<file path="config.mk">
export PLATFORM = asap7
export DESIGN_NAME = mem_arbiter
export DESIGN_NICKNAME = d
export VERILOG_FILES = /design/src/rtl/mem_arbiter_pkg.sv /design/src/rtl/mem_arbiter_pick.sv /design/src/rtl/mem_arbiter.sv
export SDC_FILE = /design/constraint.sdc
export NUM_CORES = 1
export LEC_CHECK = 0
export CAP_MARGIN = 20
export CELL_PAD_IN_SITES_DETAIL_PLACEMENT = 2
export CELL_PAD_IN_SITES_GLOBAL_PLACEMENT = 2
export CORE_UTILIZATION = 34
export CORNER = TC
export CTS_CLUSTER_DIAMETER = 10
export DETAILED_ROUTE_END_ITERATION = 7
export DONT_BUFFER_PORTS = 1
export GPL_TIMING_DRIVEN = 0
export PLACE_DENSITY_LB_ADDON = 0.05
export SLEW_MARGIN = 10
export SYNTH_ARGS = -nofsm -noshare
export SYNTH_HDL_FRONTEND = slang
export SYNTH_SLANG_ARGS = --single-unit
</file>
<file path="constraint.sdc">
# times in ps, capacitances in fF
create_clock -name clk_i -period 490 [get_ports clk_i]
set_clock_uncertainty 5 [all_clocks]
set_input_delay 98 -clock clk_i [delete_from_list [all_inputs] [get_ports clk_i]]
set_output_delay 98 -clock clk_i [all_outputs]
set_load 1 [all_outputs]
</file>
<file path="src/rtl/mem_arbiter_pkg.sv">
// mem_arbiter_pkg: shared encodings and bundles for the I/D memory arbiter.
// Build option MEM_ARB_RR_EN selects round-robin arbitration in mem_arbiter.
package mem_arbiter_pkg;

    localparam int ARB_ADDR_W       = 32;
    localparam int ARB_DATA_W       = 32;
    localparam int ARB_STARVE_LIMIT = 4;

    typedef enum logic {
        ARB_IDLE = 1'b0,
        ARB_RESP = 1'b1
    } arb_state_t;

    typedef enum logic {
        PORT_I = 1'b0,
        PORT_D = 1'b1
    } arb_port_t;

    typedef struct packed {
        logic i_win;
        logic d_win;
    } arb_pick_t;

endpackage

</file>
<file path="src/rtl/mem_arbiter_pick.sv">
// mem_arbiter_pick: combinational I/D winner select.
// MEM_ARB_RR_EN defined: round-robin; otherwise fixed D priority with starvation override.
module mem_arbiter_pick
    import mem_arbiter_pkg::*;
(
    input  logic      i_req,
    input  logic      d_req,
    input  logic      starve_hit,
    input  arb_port_t rr_last,
    output arb_pick_t pick
);

`ifdef MEM_ARB_RR_EN
    logic unused_starve;
    assign unused_starve = starve_hit;

    always_comb begin
        pick = '0;
        if (i_req && d_req) begin
            pick.i_win = (rr_last == PORT_D);
            pick.d_win = (rr_last == PORT_I);
        end else begin
            pick.i_win = i_req;
            pick.d_win = d_req;
        end
    end
`else
    logic unused_rr;
    assign unused_rr = rr_last;

    always_comb begin
        pick = '0;
        if (i_req && d_req) begin
            pick.i_win = starve_hit;
            pick.d_win = !starve_hit;
        end else begin
            pick.i_win = i_req;
            pick.d_win = d_req;
        end
    end
`endif

endmodule

</file>
<file path="src/rtl/mem_arbiter.sv">
// mem_arbiter: shares the single-port cache between instruction fetch (I) and load/store (D).
// Build option MEM_ARB_RR_EN replaces fixed D priority with round-robin.
module mem_arbiter
    import mem_arbiter_pkg::*;
#(
    parameter int ADDR_W       = ARB_ADDR_W,
    parameter int DATA_W       = ARB_DATA_W,
    parameter int STARVE_LIMIT = ARB_STARVE_LIMIT
) (
    input  logic              clk_i,
    input  logic              rst_i,
    input  logic              i_req_i,
    input  logic [ADDR_W-1:0] i_addr_i,
    output logic              i_gnt_o,
    output logic              i_rvalid_o,
    output logic [DATA_W-1:0] i_rdata_o,
    input  logic              d_req_i,
    input  logic              d_we_i,
    input  logic [ADDR_W-1:0] d_addr_i,
    input  logic [DATA_W-1:0] d_wdata_i,
    output logic              d_gnt_o,
    output logic              d_rvalid_o,
    output logic [DATA_W-1:0] d_rdata_o,
    output logic              cache_re_o,
    output logic              cache_we_o,
    output logic [ADDR_W-1:0] cache_raddr_o,
    output logic [ADDR_W-1:0] cache_waddr_o,
    output logic [DATA_W-1:0] cache_wdata_o,
    input  logic [DATA_W-1:0] cache_rdata_i
);

    arb_state_t        state;
    arb_state_t        state_nxt;
    arb_port_t         resp_port;
    arb_port_t         rr_last;
    arb_pick_t         pick;
    logic [DATA_W-1:0] resp_data;
    logic              starve_hit;
    logic              any_gnt;
    logic              d_rd_gnt;
    logic              d_wr_gnt;
    logic              resp_live;

    mem_arbiter_pick u_pick (
        .i_req      (i_req_i),
        .d_req      (d_req_i),
        .starve_hit (starve_hit),
        .rr_last    (rr_last),
        .pick       (pick)
    );

    // Grants are masked in reset so nothing reaches the cache then.
    assign i_gnt_o  = pick.i_win && !rst_i;
    assign d_gnt_o  = pick.d_win && !rst_i;
    assign any_gnt  = i_gnt_o || d_gnt_o;
    assign d_rd_gnt = d_gnt_o && !d_we_i;
    assign d_wr_gnt = d_gnt_o && d_we_i;

    assign cache_re_o    = i_gnt_o || d_rd_gnt;
    assign cache_we_o    = d_wr_gnt;
    assign cache_raddr_o = i_gnt_o  ? i_addr_i :
                           d_rd_gnt ? d_addr_i : '0;
    assign cache_waddr_o = d_wr_gnt ? d_addr_i : '0;
    assign cache_wdata_o = d_wr_gnt ? d_wdata_i : '0;

`ifndef MEM_ARB_RR_EN
    localparam int CNT_W = $clog2(STARVE_LIMIT + 1);

    logic [CNT_W-1:0] starve_cnt;

    assign starve_hit = (starve_cnt == CNT_W'(STARVE_LIMIT));

    always_ff @(posedge clk_i) begin
        if (rst_i || !i_req_i || i_gnt_o) begin
            starve_cnt <= '0;
        end else if (!starve_hit) begin
            starve_cnt <= starve_cnt + 1'b1;
        end
    end
`else
    assign starve_hit = 1'b0;
`endif

    always_ff @(posedge clk_i) begin
        if (rst_i) begin
            rr_last <= PORT_D;
        end else if (i_gnt_o) begin
            rr_last <= PORT_I;
        end else if (d_gnt_o) begin
            rr_last <= PORT_D;
        end
    end

    always_ff @(posedge clk_i) begin
        if (rst_i) begin
            state <= ARB_IDLE;
        end else begin
            state <= state_nxt;
        end
    end

    always_comb begin
        state_nxt = ARB_IDLE;
        unique case (state)
            ARB_IDLE: state_nxt = any_gnt ? ARB_RESP : ARB_IDLE;
            ARB_RESP: state_nxt = any_gnt ? ARB_RESP : ARB_IDLE;
            default:  state_nxt = ARB_IDLE;
        endcase
    end

    // Writes are acknowledged with zero data.
    always_ff @(posedge clk_i) begin
        if (rst_i) begin
            resp_port <= PORT_D;
            resp_data <= '0;
        end else if (any_gnt) begin
            resp_port <= d_gnt_o ? PORT_D : PORT_I;
            resp_data <= d_wr_gnt ? '0 : cache_rdata_i;
        end
    end

    assign resp_live  = (state == ARB_RESP) && !rst_i;
    assign i_rvalid_o = resp_live && (resp_port == PORT_I);
    assign d_rvalid_o = resp_live && (resp_port == PORT_D);
    assign i_rdata_o  = i_rvalid_o ? resp_data : '0;
    assign d_rdata_o  = d_rvalid_o ? resp_data : '0;

endmodule

</file>
==> impl.org, run 1 <==
** Global route
- Layer with the highest usage :: M2
- The via count of the first global-routing pass was 3646.
- For this run, global-route usage on M4 was measured as 0.0622.
- For this run, global-route usage on M2 was measured as 0.213.
- All-layer global routing usage :: 0.0966
- The first global-routing pass estimated 2000 um of wire.
- Entering global routing, the biggest net connects 11 pins.
- In the global route stage, M3 resource usage came out at 0.150.
- GRT Residual Overflow :: 0

** Setup path
- Peak fanout along the critical path :: 10
- Worst reg2reg startpoint :: starve_cnt[0]
- Reg2reg end :: resp_data[26]
- The worst setup path is of the flip-flop to output port kind.
- CP max stage delay :: 65 ps
- Walking the worst path, the cells encountered are INVx1 -> OR4x1 -> AND3x2 -> BUFx3 -> AO32x1.
- Counting cells, the worst reg-to-reg path comes to 5.
- Setup slack on the worst reg-to-reg path comes out at 236 ps.
- Required arrival time at the worst endpoint :: 387 ps
- For the worst setup path, the data arrival time is 293 ps.
- On the critical path the largest part of the delay comes from simple AND/OR/NAND/NOR gates.
- Type of destination of the critical path :: output port
- STA classifies the critical path startpoint as a flip-flop.
- Slowest cell on crit path :: DFFHQNx1
- The number of buffers and inverters on the critical path is 2.

** Logic synthesis
- The number of nets in the synthesized netlist is 501.
- Number of standard cells after synthesis :: 368
- Share of synthesized area occupied by flip-flops and latches :: 0.273
- Combinational family with the most area after synthesis :: simple AND/OR/NAND/NOR gates
- Each instance of the synthesized netlist takes up on average 0.107 um2.
- Top cells by area, synth :: DFFHQNx1 (27%), AO32x1 (19%), AND3x1 (15%)
- For this run, asynchronously set or reset flops after synthesis account for 0.
- Summed over all instances, the cell type with the most area after synthesis is DFFHQNx1.
- Synthesis instantiated 20 different standard cells from the library.
- The area fraction in compound gates after synthesis was 0.202.
- Xor and xnor fraction of the mapped netlist area :: 0.00406
- The synthesized netlist occupies a cell area of 39.5 um2.
- Of the post-synthesis cell area, the dominant cell type holds 0.273.
- Syn. warnings :: 1
- Post-synthesis simple-gate area fraction :: 0.387
- For this run, the leading register cell type out of synthesis is DFFHQNx1.
- Post-synthesis register bit count :: 37
- Of the total synthesized cell area, the portion taken by full adders, half adders and majority gates is 0.

** Clock network
- Root Driver :: BUFx4
- In this run the deepest clock path goes through 2 buffers.
- Post CTS Setup Buffer Count :: 0
- Clock-pin slew was measured on the worst setup and hold paths at 21 ps.
- In this run, CTS created clock tree buffers numbering 5.
- Buffers inserted to repair hold after CTS numbered 0.
- The tree built by TritonCTS fans out to 37 sinks.
- Number of gates given a new drive strength after cts :: 0
- Clock tree from TritonCTS :: done
- The H-tree was split into 2 levels.
- Later-pin clock latency in the skew report :: 55 ps

** Floorplan
- Area of the die :: 163 um2
- Die H :: 12.8 um
- X dimension of the die :: 12.8 um
- Ports :: 299
- Starting Density :: 0.349
- Area of the placeable core :: 113 um2
- The floorplan has 39 rows.

** Placed design
- Number of port buffers :: 0
- Final Wtd Congestion :: 0.569
- Placed wire-length estimate :: 1180 um
- In this run, placement finished with an instance count of 446.

** Timing
- At the pin with the least slew margin, the transition time is 64.6 ps.
- The count of final hold-check violations came to 0.
- Highest Clock Rate :: 2530 MHz
- Setup repair after global routing missed its margin :: no
- Final number of max-transition violations :: 0
- Worst slew slack as a fraction of its limit :: 0.798
- In the finished design, the share of the clock period the worst path needs comes to 0.808.
- Total Neg Setup Slack :: 0 ps
- Setup violations remaining at the end of the flow were counted as 0.
- Time the worst path needs with I/O delays and setup :: 396 ps

** Power and ir drop
- P per Cell Area :: 4710 mW/mm2
- The analysis attributes to cell leakage a power of 0.0341 uW.
- VDD sags by at most 0.00176 V.
- Power consumption :: 200 uW

** Hold path
- The min-delay analysis places its worst path in the category input port to flip-flop.
- Worst hold stages :: 1
- For hold timing, the worst endpoint is starve_cnt[0].
- The worst hold path begins at d_req_i.

** Detailed routing
- Routed vias :: 3680
- After detailed routing, the total wire length is 1430 um.
- The first routing iteration left 66 violations.
- Dividing the detail-routed via count by the number of cells gives 8.12.
- ANT nets after route :: 0
- After detailed routing, the number of remaining DRC violations is 0.
- Pre-Repair DR Iteration Count :: 2
- Dividing the detail-routed wire length by the instance count gives 3.15 um.

** Run
- Max-cap violations in this run came to 0.

** Final layout
- The area growth from synthesis to layout is 7.53%.
- The number of antenna diodes in the final layout is 0.
- Of the cells placed in the final design, the portion with a size suffix greater than 1 is 0.245.
- Once layout is complete, the cells apart from fillers number 453.
- Final #Nets :: 508

** Outcome
- The flow ran to the end, and the final reports show no timing, DRC or antenna violations.
-- per-layer routing --
metal  up-vias  routed length (um)
M1        1305                   -
M2        1790                 515
M3         406                 544
M4         179                 213
M5           0                 154
M6           0                   0
M7           -                   0
-- state kept, by name, indices dropped and copies added (netlist names) --
register and flops:
resp_data 32, starve_cnt 3, resp_port 1, state 1
-- cells by family (layout without fill, tap and decap cells) --
family / count (synthesis) / count (layout)
flops: 37 / 37
simple gates: 174 / 174
buf+inv: 87 / 94
xor+xnor: 1 / 1
compound gates: 69 / 69
-- where the power goes --
| part | internal, uW | total [uW] | switching, uW |
|---|---|---|---|
| combinational | 19.3 | 42.4 | 23.1 |
| sequential | 97.1 | 105 | 7.81 |
| clock | 24.2 | 52.5 | 28.3 |
-- cells in the mapped netlist, types with 2 or more instances --
library cell and count:
AND2x2 33, AND3x1 68, AND4x1 2, AO21x1 2, AO32x1 64, BUFx2 36, BUFx3 6, DFFHQNx1 37
INVx1 41, INVx2 3, NOR2x1 64, OA21x2 2, OR2x2 2, OR3x1 2
-- metrics by stage --
| step | utilization | worst slack, ps | hold slack, ps | instance area (um2) |
|---|---|---|---|---|
| finish | 0.375 | 94.3 | 34.9 | 42.5 |
| CTS | 0.375 | 93.1 | 34.1 | 42.5 |
| detailed placement | 0.369 | 119 | 71.9 | 41.8 |
| global placement | 0.369 | 121 | 69.9 | 41.8 |
| global route | 0.375 | 80.2 | 31.5 | 42.5 |
| floorplan | - | 142 | 67.1 | 39.5 |
-- layout by cell type (no fill, tap or decap) --
cell      synthesis  final
DFFHQNx1         37     37
AO221x1           1      1
BUFx2            36     37
BUFx4f            0      1
BUFx4             0      5
OR2x2             2      2
BUFx3             6      6
NOR2x1           64     64
AND3x1           68     68
XOR2x2            1      1
AO21x1            2      2
AND2x2           33     33
AO32x1           64     64
OR3x1             2      2
OR4x1             1      1
AND4x1            2      2
INVx1            41     41
INVx2             3      3
BUFx6f            1      1
AND3x2            1      1
OA21x2            2      2
NAND2x1           1      1
-- worst max-delay path by stage --
stage / cells past startpoint / endpoint / startpoint / slack, ps
after floorplan: 5 / cache_raddr_o[10] / i_req_i / 142
after global placement: 5 / cache_raddr_o[21] / rst_i / 121
after detailed placement: 5 / cache_raddr_o[21] / rst_i / 119
after CTS: 5 / cache_waddr_o[23] / starve_cnt[0] / 93
after global routing: 5 / cache_waddr_o[23] / starve_cnt[0] / 80
final: 5 / cache_raddr_o[21] / starve_cnt[0] / 94
-- final cells by class --
type	instances	area, um2
fillers	747	70.7
clock buffers	7	0.700
inverters	44	1.97
plain buffers	43	3.30
multi-input cells	244	23.4
flip-flops and latches	37	10.8
well taps	78	2.27
(Power assumes the default switching activity.)
==> run 2: changes to the inputs <==
CORE_UTILIZATION = 28   (was 34)
clock period = 340 ps   (was 490 ps; I/O delays follow)
==> run 2 against run 1 <==
The flow now finishes with violations (negative setup slack). Combinational power grew 50%. Count of clock-buffer cells in the layout stayed put. Global-route usage is 0.99 points lower. Non-clock buffer count increased by 4. Core utilization shrank 5.7 points. Hold slack worse by 30 ps. Die area grew 18%. Cell count up 3.1%. Sequential power is 44% higher. Largest cell class unchanged.
==> impl.org, run 2 (synthesis results as in run 1) <==
** Outcome
- Result of the run :: finished, violations left
- Failing checks :: negative setup slack

** Placed design
- The half-perimeter wire length after detailed placement was 1200 um (+1.7%).
- Final Wtd Congestion :: 0.570 (+0.23%)
- Number of placed instances with taps included :: 454 (+1.8%)
- The worst slack at placement is 24.8 ps (-94.3 ps).
- Number of port buffers :: 0 (unchanged)

** Clock network
- Clock tree from TritonCTS :: done
- The CTS buffer count is 5 (unchanged).
- Clk buf depth :: 2 (unchanged)
- The hold-fix buffer count after cts came to 0 (unchanged).
- Root Driver :: BUFx4
- Clock slew seen by the registers of the worst setup and hold paths :: 22 ps (about the same)
- The worst-skew pair later-pin latency was 55 ps (about the same).
- Clock sink total :: 37 (unchanged)
- The number of levels in the clock H-tree came to 2 (unchanged).

** Timing
- Highest Clock Rate :: 2760 MHz
- The worst max-slew margin expressed relative to the limit is 0.770 (-0.0286).
- Time the worst path needs with I/O delays and setup :: 362 ps
- Setup repair after global routing missed its margin :: yes
- Part of the cycle the worst path needs :: 1.06
- Final setup fails :: 80 (+80)
- Total Neg Setup Slack :: -1111 ps (-1111 ps)
- Hold Slack :: 4.78 ps (-30.1 ps)
- The post-layout worst setup margin is -22.1 ps (-116 ps).
- The final count of pins violating max slew was 0 (unchanged).
- Worst-margin pin slew :: 73.7 ps (+9.14 ps)
- The count of final hold-check violations came to 0 (unchanged).

** Global route
- The M3 usage is 0.147 (-0.00310).
- Pin count of the biggest net entering global routing :: 12 (+1)
- The overflow left after global routing was 0 (unchanged).
- All-layer global routing usage :: 0.0866 (-0.00995)
- The wire length of the first global-routing pass is 2100 um (+4.7%).
- The via count of the first global-routing pass came to 3768 (+3.3%).
- M2 track demand over resource :: 0.173 (-0.0409)
- Layer with the highest usage :: M2
- M4 Usage GRT :: 0.0585 (-0.00371)

** Setup path
- Required arrival time at the worst endpoint :: 267 ps (-120 ps)
- CP max stage delay :: 66 ps (about the same)
- The worst register-to-register path ends at resp_data[24].
- Type of destination of the critical path :: output port
- Kind of launch point of the worst setup path :: flip-flop
- Slowest cell on crit path :: DFFHQNx1
- The critical path data arrival time was 289 ps (-4 ps).
- The critical path goes through INVx2 -> OR4x2 -> AND3x4 -> BUFx6f -> AO32x1.
- The worst setup path is of the flip-flop to output port kind.
- Reg2Reg Depth :: 5 (unchanged)
- The maximum fanout along the worst path came to 6 (-4).
- The worst register-to-register path begins at starve_cnt[1].
- Buf/Inv on CP :: 2 (unchanged)
- Largest delay share family, worst path :: simple AND/OR/NAND/NOR gates
- The register-to-register path setup slack was 85 ps (-151 ps).

** Detailed routing
- Routed vias :: 3698 (+0.49%)
- The wire length after detailed routing came to 1470 um (+3.0%).
- DRC Markers :: 0 (unchanged)
- The number of antenna-violating nets in the routed design was 0 (unchanged).
- The average wire per standard cell was 3.15 um (about the same).
- The count of TritonRoute iterations in the first routing pass is 4 (+2).
- Via density :: 7.92 (-2.5%)
- The initial DRC count came to 120 (+82%).

** Floorplan
- The area inside the core boundary was 137 um2 (+21%).
- The die footprint came to 192 um2 (+18%).
- Ports :: 299 (unchanged)
- The floorplan row count came to 43 (+10%).
- The initial cell density of the core came to 0.288 (-0.0614).
- Die H :: 13.9 um (+8.6%)
- X dimension of the die :: 13.9 um (+8.6%)

** Power and ir drop
- The leakage power is 0.0359 uW (+5.3%).
- Worst voltage drop across the vdd grid :: 0.00235 V (+34%)
- The power per unit of standard cell area is 6780 mW/mm2 (+44%).

** Final layout
- Syn-to-layout area delta :: 10.6%
- The layout net count was 513 (+0.98%).
- Fraction of final layout cells with drive strength greater than 1 :: 0.260 (+0.0145)
- Most common cell after layout, fill and taps aside :: AND3x1
- Post-route core utilization :: 0.318 (-0.0572)
- The number of antenna diodes is 0 (unchanged).
- The filler-free cell count of the finished design is 467 (+3.1%).
- Regs by FF count :: resp_data x32, starve_cnt x3
- Largest register FFs :: 32 (unchanged)
- The number of fill cells in the layout was 839 (+12%).
- Ranked by flip-flop count, first place goes to resp_data.
- Most frequent cells in the layout :: AND3x1 (68), NOR2x1 (64), AO32x1 (64)

** Hold path
- Worst hold path class :: input port to flip-flop
- The worst hold path begins at d_req_i.
- The worst hold path terminates at starve_cnt[1].
- Worst hold stages :: 1 (unchanged)

** Run
- Number of max-cap violations :: 0 (unchanged)
run 2: final cells by class:
cell class	instances	area (um2)	share of cell area
clock inverters	1	0.0729	0.00167
repair buffers	5	0.496	0.0114
plain buffers	42	3.48	0.0798
multi-input cells	245	23.6	0.542
flip-flops and latches	37	10.8	0.247
well taps	86	2.51	0.0574
clock buffers	7	0.700	0.0160
inverters	44	1.97	0.0451
run 2: worst max path at each step:
stage	slack, ps	start	to	cells after the start
detailed placement	25	rst_i	cache_raddr_o[14]	5
floorplan	52	i_req_i	cache_raddr_o[10]	5
finish	-22	starve_cnt[1]	cache_raddr_o[23]	5
global route	-33	starve_cnt[1]	cache_raddr_o[23]	5
global placement	26	rst_i	cache_waddr_o[23]	5
CTS	-22	starve_cnt[1]	cache_raddr_o[21]	5
run 2: per-stage QoR:
stage          power (uW)  area [um2]
6_report              296        43.7
5_1_grt               307        43.7
4_1_cts               300        43.7
3_5_place_dp          218        42.0
3_3_place_gp          218        42.0
2_1_floorplan         209        39.5
run 2: report_power, final:
| part | total (uW) | switching (uW) | internal (uW) | leakage (uW) |
|---|---|---|---|---|
| Sequential | 151 | 10.9 | 140 | 0.00838 |
| Clock | 81.8 | 45.7 | 36.1 | 0.000878 |
| Combinational | 63.6 | 34.1 | 29.4 | 0.0266 |
run 2: repair_timing:
item,4_1_cts,5_1_grt
setup endpoints to repair,80,96
setup buffers,2,0
gates resized for setup,16,4
cloned,4,0
pin swaps,12,1
endpoints found under the hold margin,0,0
run 2: routing by layer:
metal	part of all wire	routed length (um)
M6	0.0014	2
M3	0.39	581
M2	0.36	527
M7	0	0
M4	0.13	198
M5	0.11	161
==> run 3: changes to the inputs <==
CELL_PAD_IN_SITES_DETAIL_PLACEMENT = unset   (was 2)
CELL_PAD_IN_SITES_GLOBAL_PLACEMENT = unset   (was 2)
CORE_UTILIZATION = 41   (was 28)
==> run 3 against run 2 <==
First-iteration DRC count is 25% lower. Count of clock-buffer cells in the layout is the same. Largest cell class unchanged. Cell count is 2.8% lower. Sequential share of layout area rose by 0.16 points. The flow still finishes with violations (negative setup slack).
==> impl.org, run 3 (synthesis results as in run 1) <==
** Outcome
- Result of the run :: finished, violations left
- The final reports fail on negative setup slack.

** Power and ir drop
- Cell internal pwr :: 193 uW (-6.1%)
- The logic gate share of total power was 0.223 (+0.008).
- Clock power frac :: 0.241 (-0.035)
- Sequential share of power :: 0.536 (+0.027)
- The leakage power is 0.0369 uW (+2.9%).
- P per Cell Area :: 6470 mW/mm2 (-4.6%)
- The largest vdd supply drop was 0.00189 V (-19%).
- Switching fraction of total power :: 0.313 (+0.00704)
- The power spent charging and discharging nets came to 88.0 uW (-3.0%).

** Timing
- The post-layout worst setup margin was -12.3 ps (+9.83 ps).
- The count of final hold-check violations was 0 (unchanged).
- The worst-margin pin slew is 62.6 ps (-11.2 ps).
- The number of failing setup endpoints in the final timing report is 32 (-60%).
- Worst slew slack as a fraction of its limit :: 0.805 (+0.0350)
- Time the worst path needs with I/O delays and setup :: 352 ps (-9.83 ps)
- The final count of pins violating max slew came to 0 (unchanged).
- The final period utilization was 1.04 (-0.0289).
- Setup repair after global routing missed its margin :: yes
- The achievable frequency was 2840 MHz (+2.8%).

** Final layout
- Fraction of final layout cells with drive strength greater than 1 :: 0.262 (+0.00194)
- In the layout the commonest cells are AND3x1 (68), NOR2x1 (64), AO32x1 (64).
- The multi-input combinational cell area came to 23.5 um2 (-0.43%).
- The layout net count came to 514 (+0.19%).
- The library cell used most frequently in the layout, excluding fill and tap cells, is AND3x1.
- The filler-free cell count of the finished design is 454 (-2.8%).
- From synthesis to final layout, the design area changed by 9.90%.
- Regs by FF count :: resp_data x32, starve_cnt x3
- Layout fillers :: 548 (-35%)
- The core occupancy in the finished layout was 0.457 (+0.139).
- The number of antenna diodes came to 0 (unchanged).
- Flip-flop and latch area :: 10.8 um2 (unchanged)
- Largest register FFs :: 32 (unchanged)
- resp_data holds more flip-flops than any other register.

** Placed design
- Placed wire-length estimate :: 1130 um (-5.7%)
- The post-placement cell count came to 440 (-3.1%).
- Number of port buffers :: 0 (unchanged)
- Final Wtd Congestion :: 0.584 (+2.4%)

** Floorplan
- X dimension of the die :: 11.8 um (-15%)
- The initial cell density of the core is 0.416 (+0.128).
- Die H :: 11.8 um (-15%)
- Area of the die :: 140 um2 (-28%)
- The floorplan row count came to 36 (-16%).
- The area inside the core boundary was 95.0 um2 (-31%).
- Ports :: 299 (unchanged)

** Clock network
- TritonCTS built the clock tree.
- Maximum level of the CTS H-tree :: 2 (unchanged)
- Clock slew seen by the registers of the worst setup and hold paths :: 32 ps (+10 ps)
- CTS placed an instance of BUFx2 at the clock tree root.
- The worst-skew pair later-pin latency came to 52 ps (-3 ps).
- The clock sink count came to 37 (unchanged).
- The maximum buffer depth of the clock tree came to 2 (unchanged).
- Total CTS buffers :: 5 (unchanged)

** Setup path
- The critical path in this run is classified as flip-flop to output port.
- STA classifies the critical path endpoint as an output port.
- Required arrival time at the worst endpoint :: 267 ps (about the same)
- The maximum fanout along the worst path was 10 (+4).
- The worst setup path is launched from a flip-flop.
- The critical path data arrival time was 279 ps (-10 ps).

** Detailed routing
- The number of vias after detailed routing was 3729 (+0.84%).
- Total wire length :: 1390 um (-5.4%)
- DRC Markers :: 0 (unchanged)
- The post-detailed-route via-to-cell ratio came to 8.21 (+3.7%).
- Pre-Repair DR Iteration Count :: 4 (unchanged)
- ANT nets after route :: 0 (unchanged)
- The initial DRC count came to 90 (-25%).
- The average wire per standard cell was 3.06 um (-2.7%).

** Global route
- GRT Residual Overflow :: 0 (unchanged)
- The wire length of the first global-routing pass came to 1880 um (-10%).
- Via count of the first global-routing pass :: 3536 (-6.2%)
- The total global routing track utilization came to 0.108 (+0.0216).
- Pin count of the biggest net entering global routing :: 12 (unchanged)

** Hold path
- The min-delay analysis places its worst path in the category input port to flip-flop.

** Run
- Number of max-cap violations :: 0 (unchanged)
## run 3: cell types whose count changed in the layout (fill, tap and decap cells not counted), sizes merged
cell | previous run | this run
AND3 | 70 | 69
BUF | 54 | 56
## run 3: stage by stage
stage | setup TNS [ps] | setup slack, ps | hold slack (ps) | power (uW) | cell area (um2)
after floorplan | 0 | 52.4 | 64.9 | 209 | 39.5
after CTS | -917 | -14.0 | 2.69 | 282 | 42.7
final | -286 | -12.3 | 5.33 | 281 | 43.4
after global placement | 0 | 33.5 | 66.0 | 217 | 41.6
after global routing | -686 | -22.5 | 0.128 | 290 | 43.4
after detailed placement | 0 | 32.5 | 66.3 | 217 | 41.6
## run 3: path summary, 6_finish.rpt
check	startpoint	end	slack, ps	cells past startpoint
worst max-delay path	starve_cnt[1]	cache_raddr_o[24]	-12	5
worst max register to register	starve_cnt[1]	resp_data[13]	91	5
worst min register to register	resp_port	resp_port	71	2
worst min-delay path	d_req_i	starve_cnt[1]	5	1
## run 3: routing by layer
layer  track usage  vias up  routed length (um)
M1               -     1318                   -
M2           0.175     1771                 369
M3           0.194      454                 542
M4          0.0936      182                 289
M5          0.0816        4                 189
M6               0        0                   0
M7               0        -                   0
## run 3: repair_timing
item                       CTS  global route
hold buffers                 0             1
resized for setup            6            17
hold endpoints to repair     0             2
pin swaps                    7             5
setup endpoints to repair   80            83
setup buffers                3             2
## run 3: area by class of cell
cell class              instances  share of cell area
multi-input cells             244               0.543
flip-flops and latches         37               0.249
plain buffers                  43              0.0887
well taps                      72              0.0484
inverters                      44              0.0454
clock buffers                   7              0.0128
repair buffers                  6              0.0118
clock inverters                 1             0.00168
## run 3: power groups by stage
stage,Sequential [uW],Clock (uW),Combinational [uW]
floorplan,155,0,53.9
global placement,156,0,61.0
detailed placement,156,0,60.9
CTS,151,68.8,62.4
global route,151,73.0,65.6
finish,151,67.6,62.6
## run 3: worst max-delay path, stage by stage, from the launching register on
cell	delay (ps)
DFFHQNx1	63
INVx2	11
OR4x2	56
AND3x4	35
BUFx6f	23
AO32x1	36
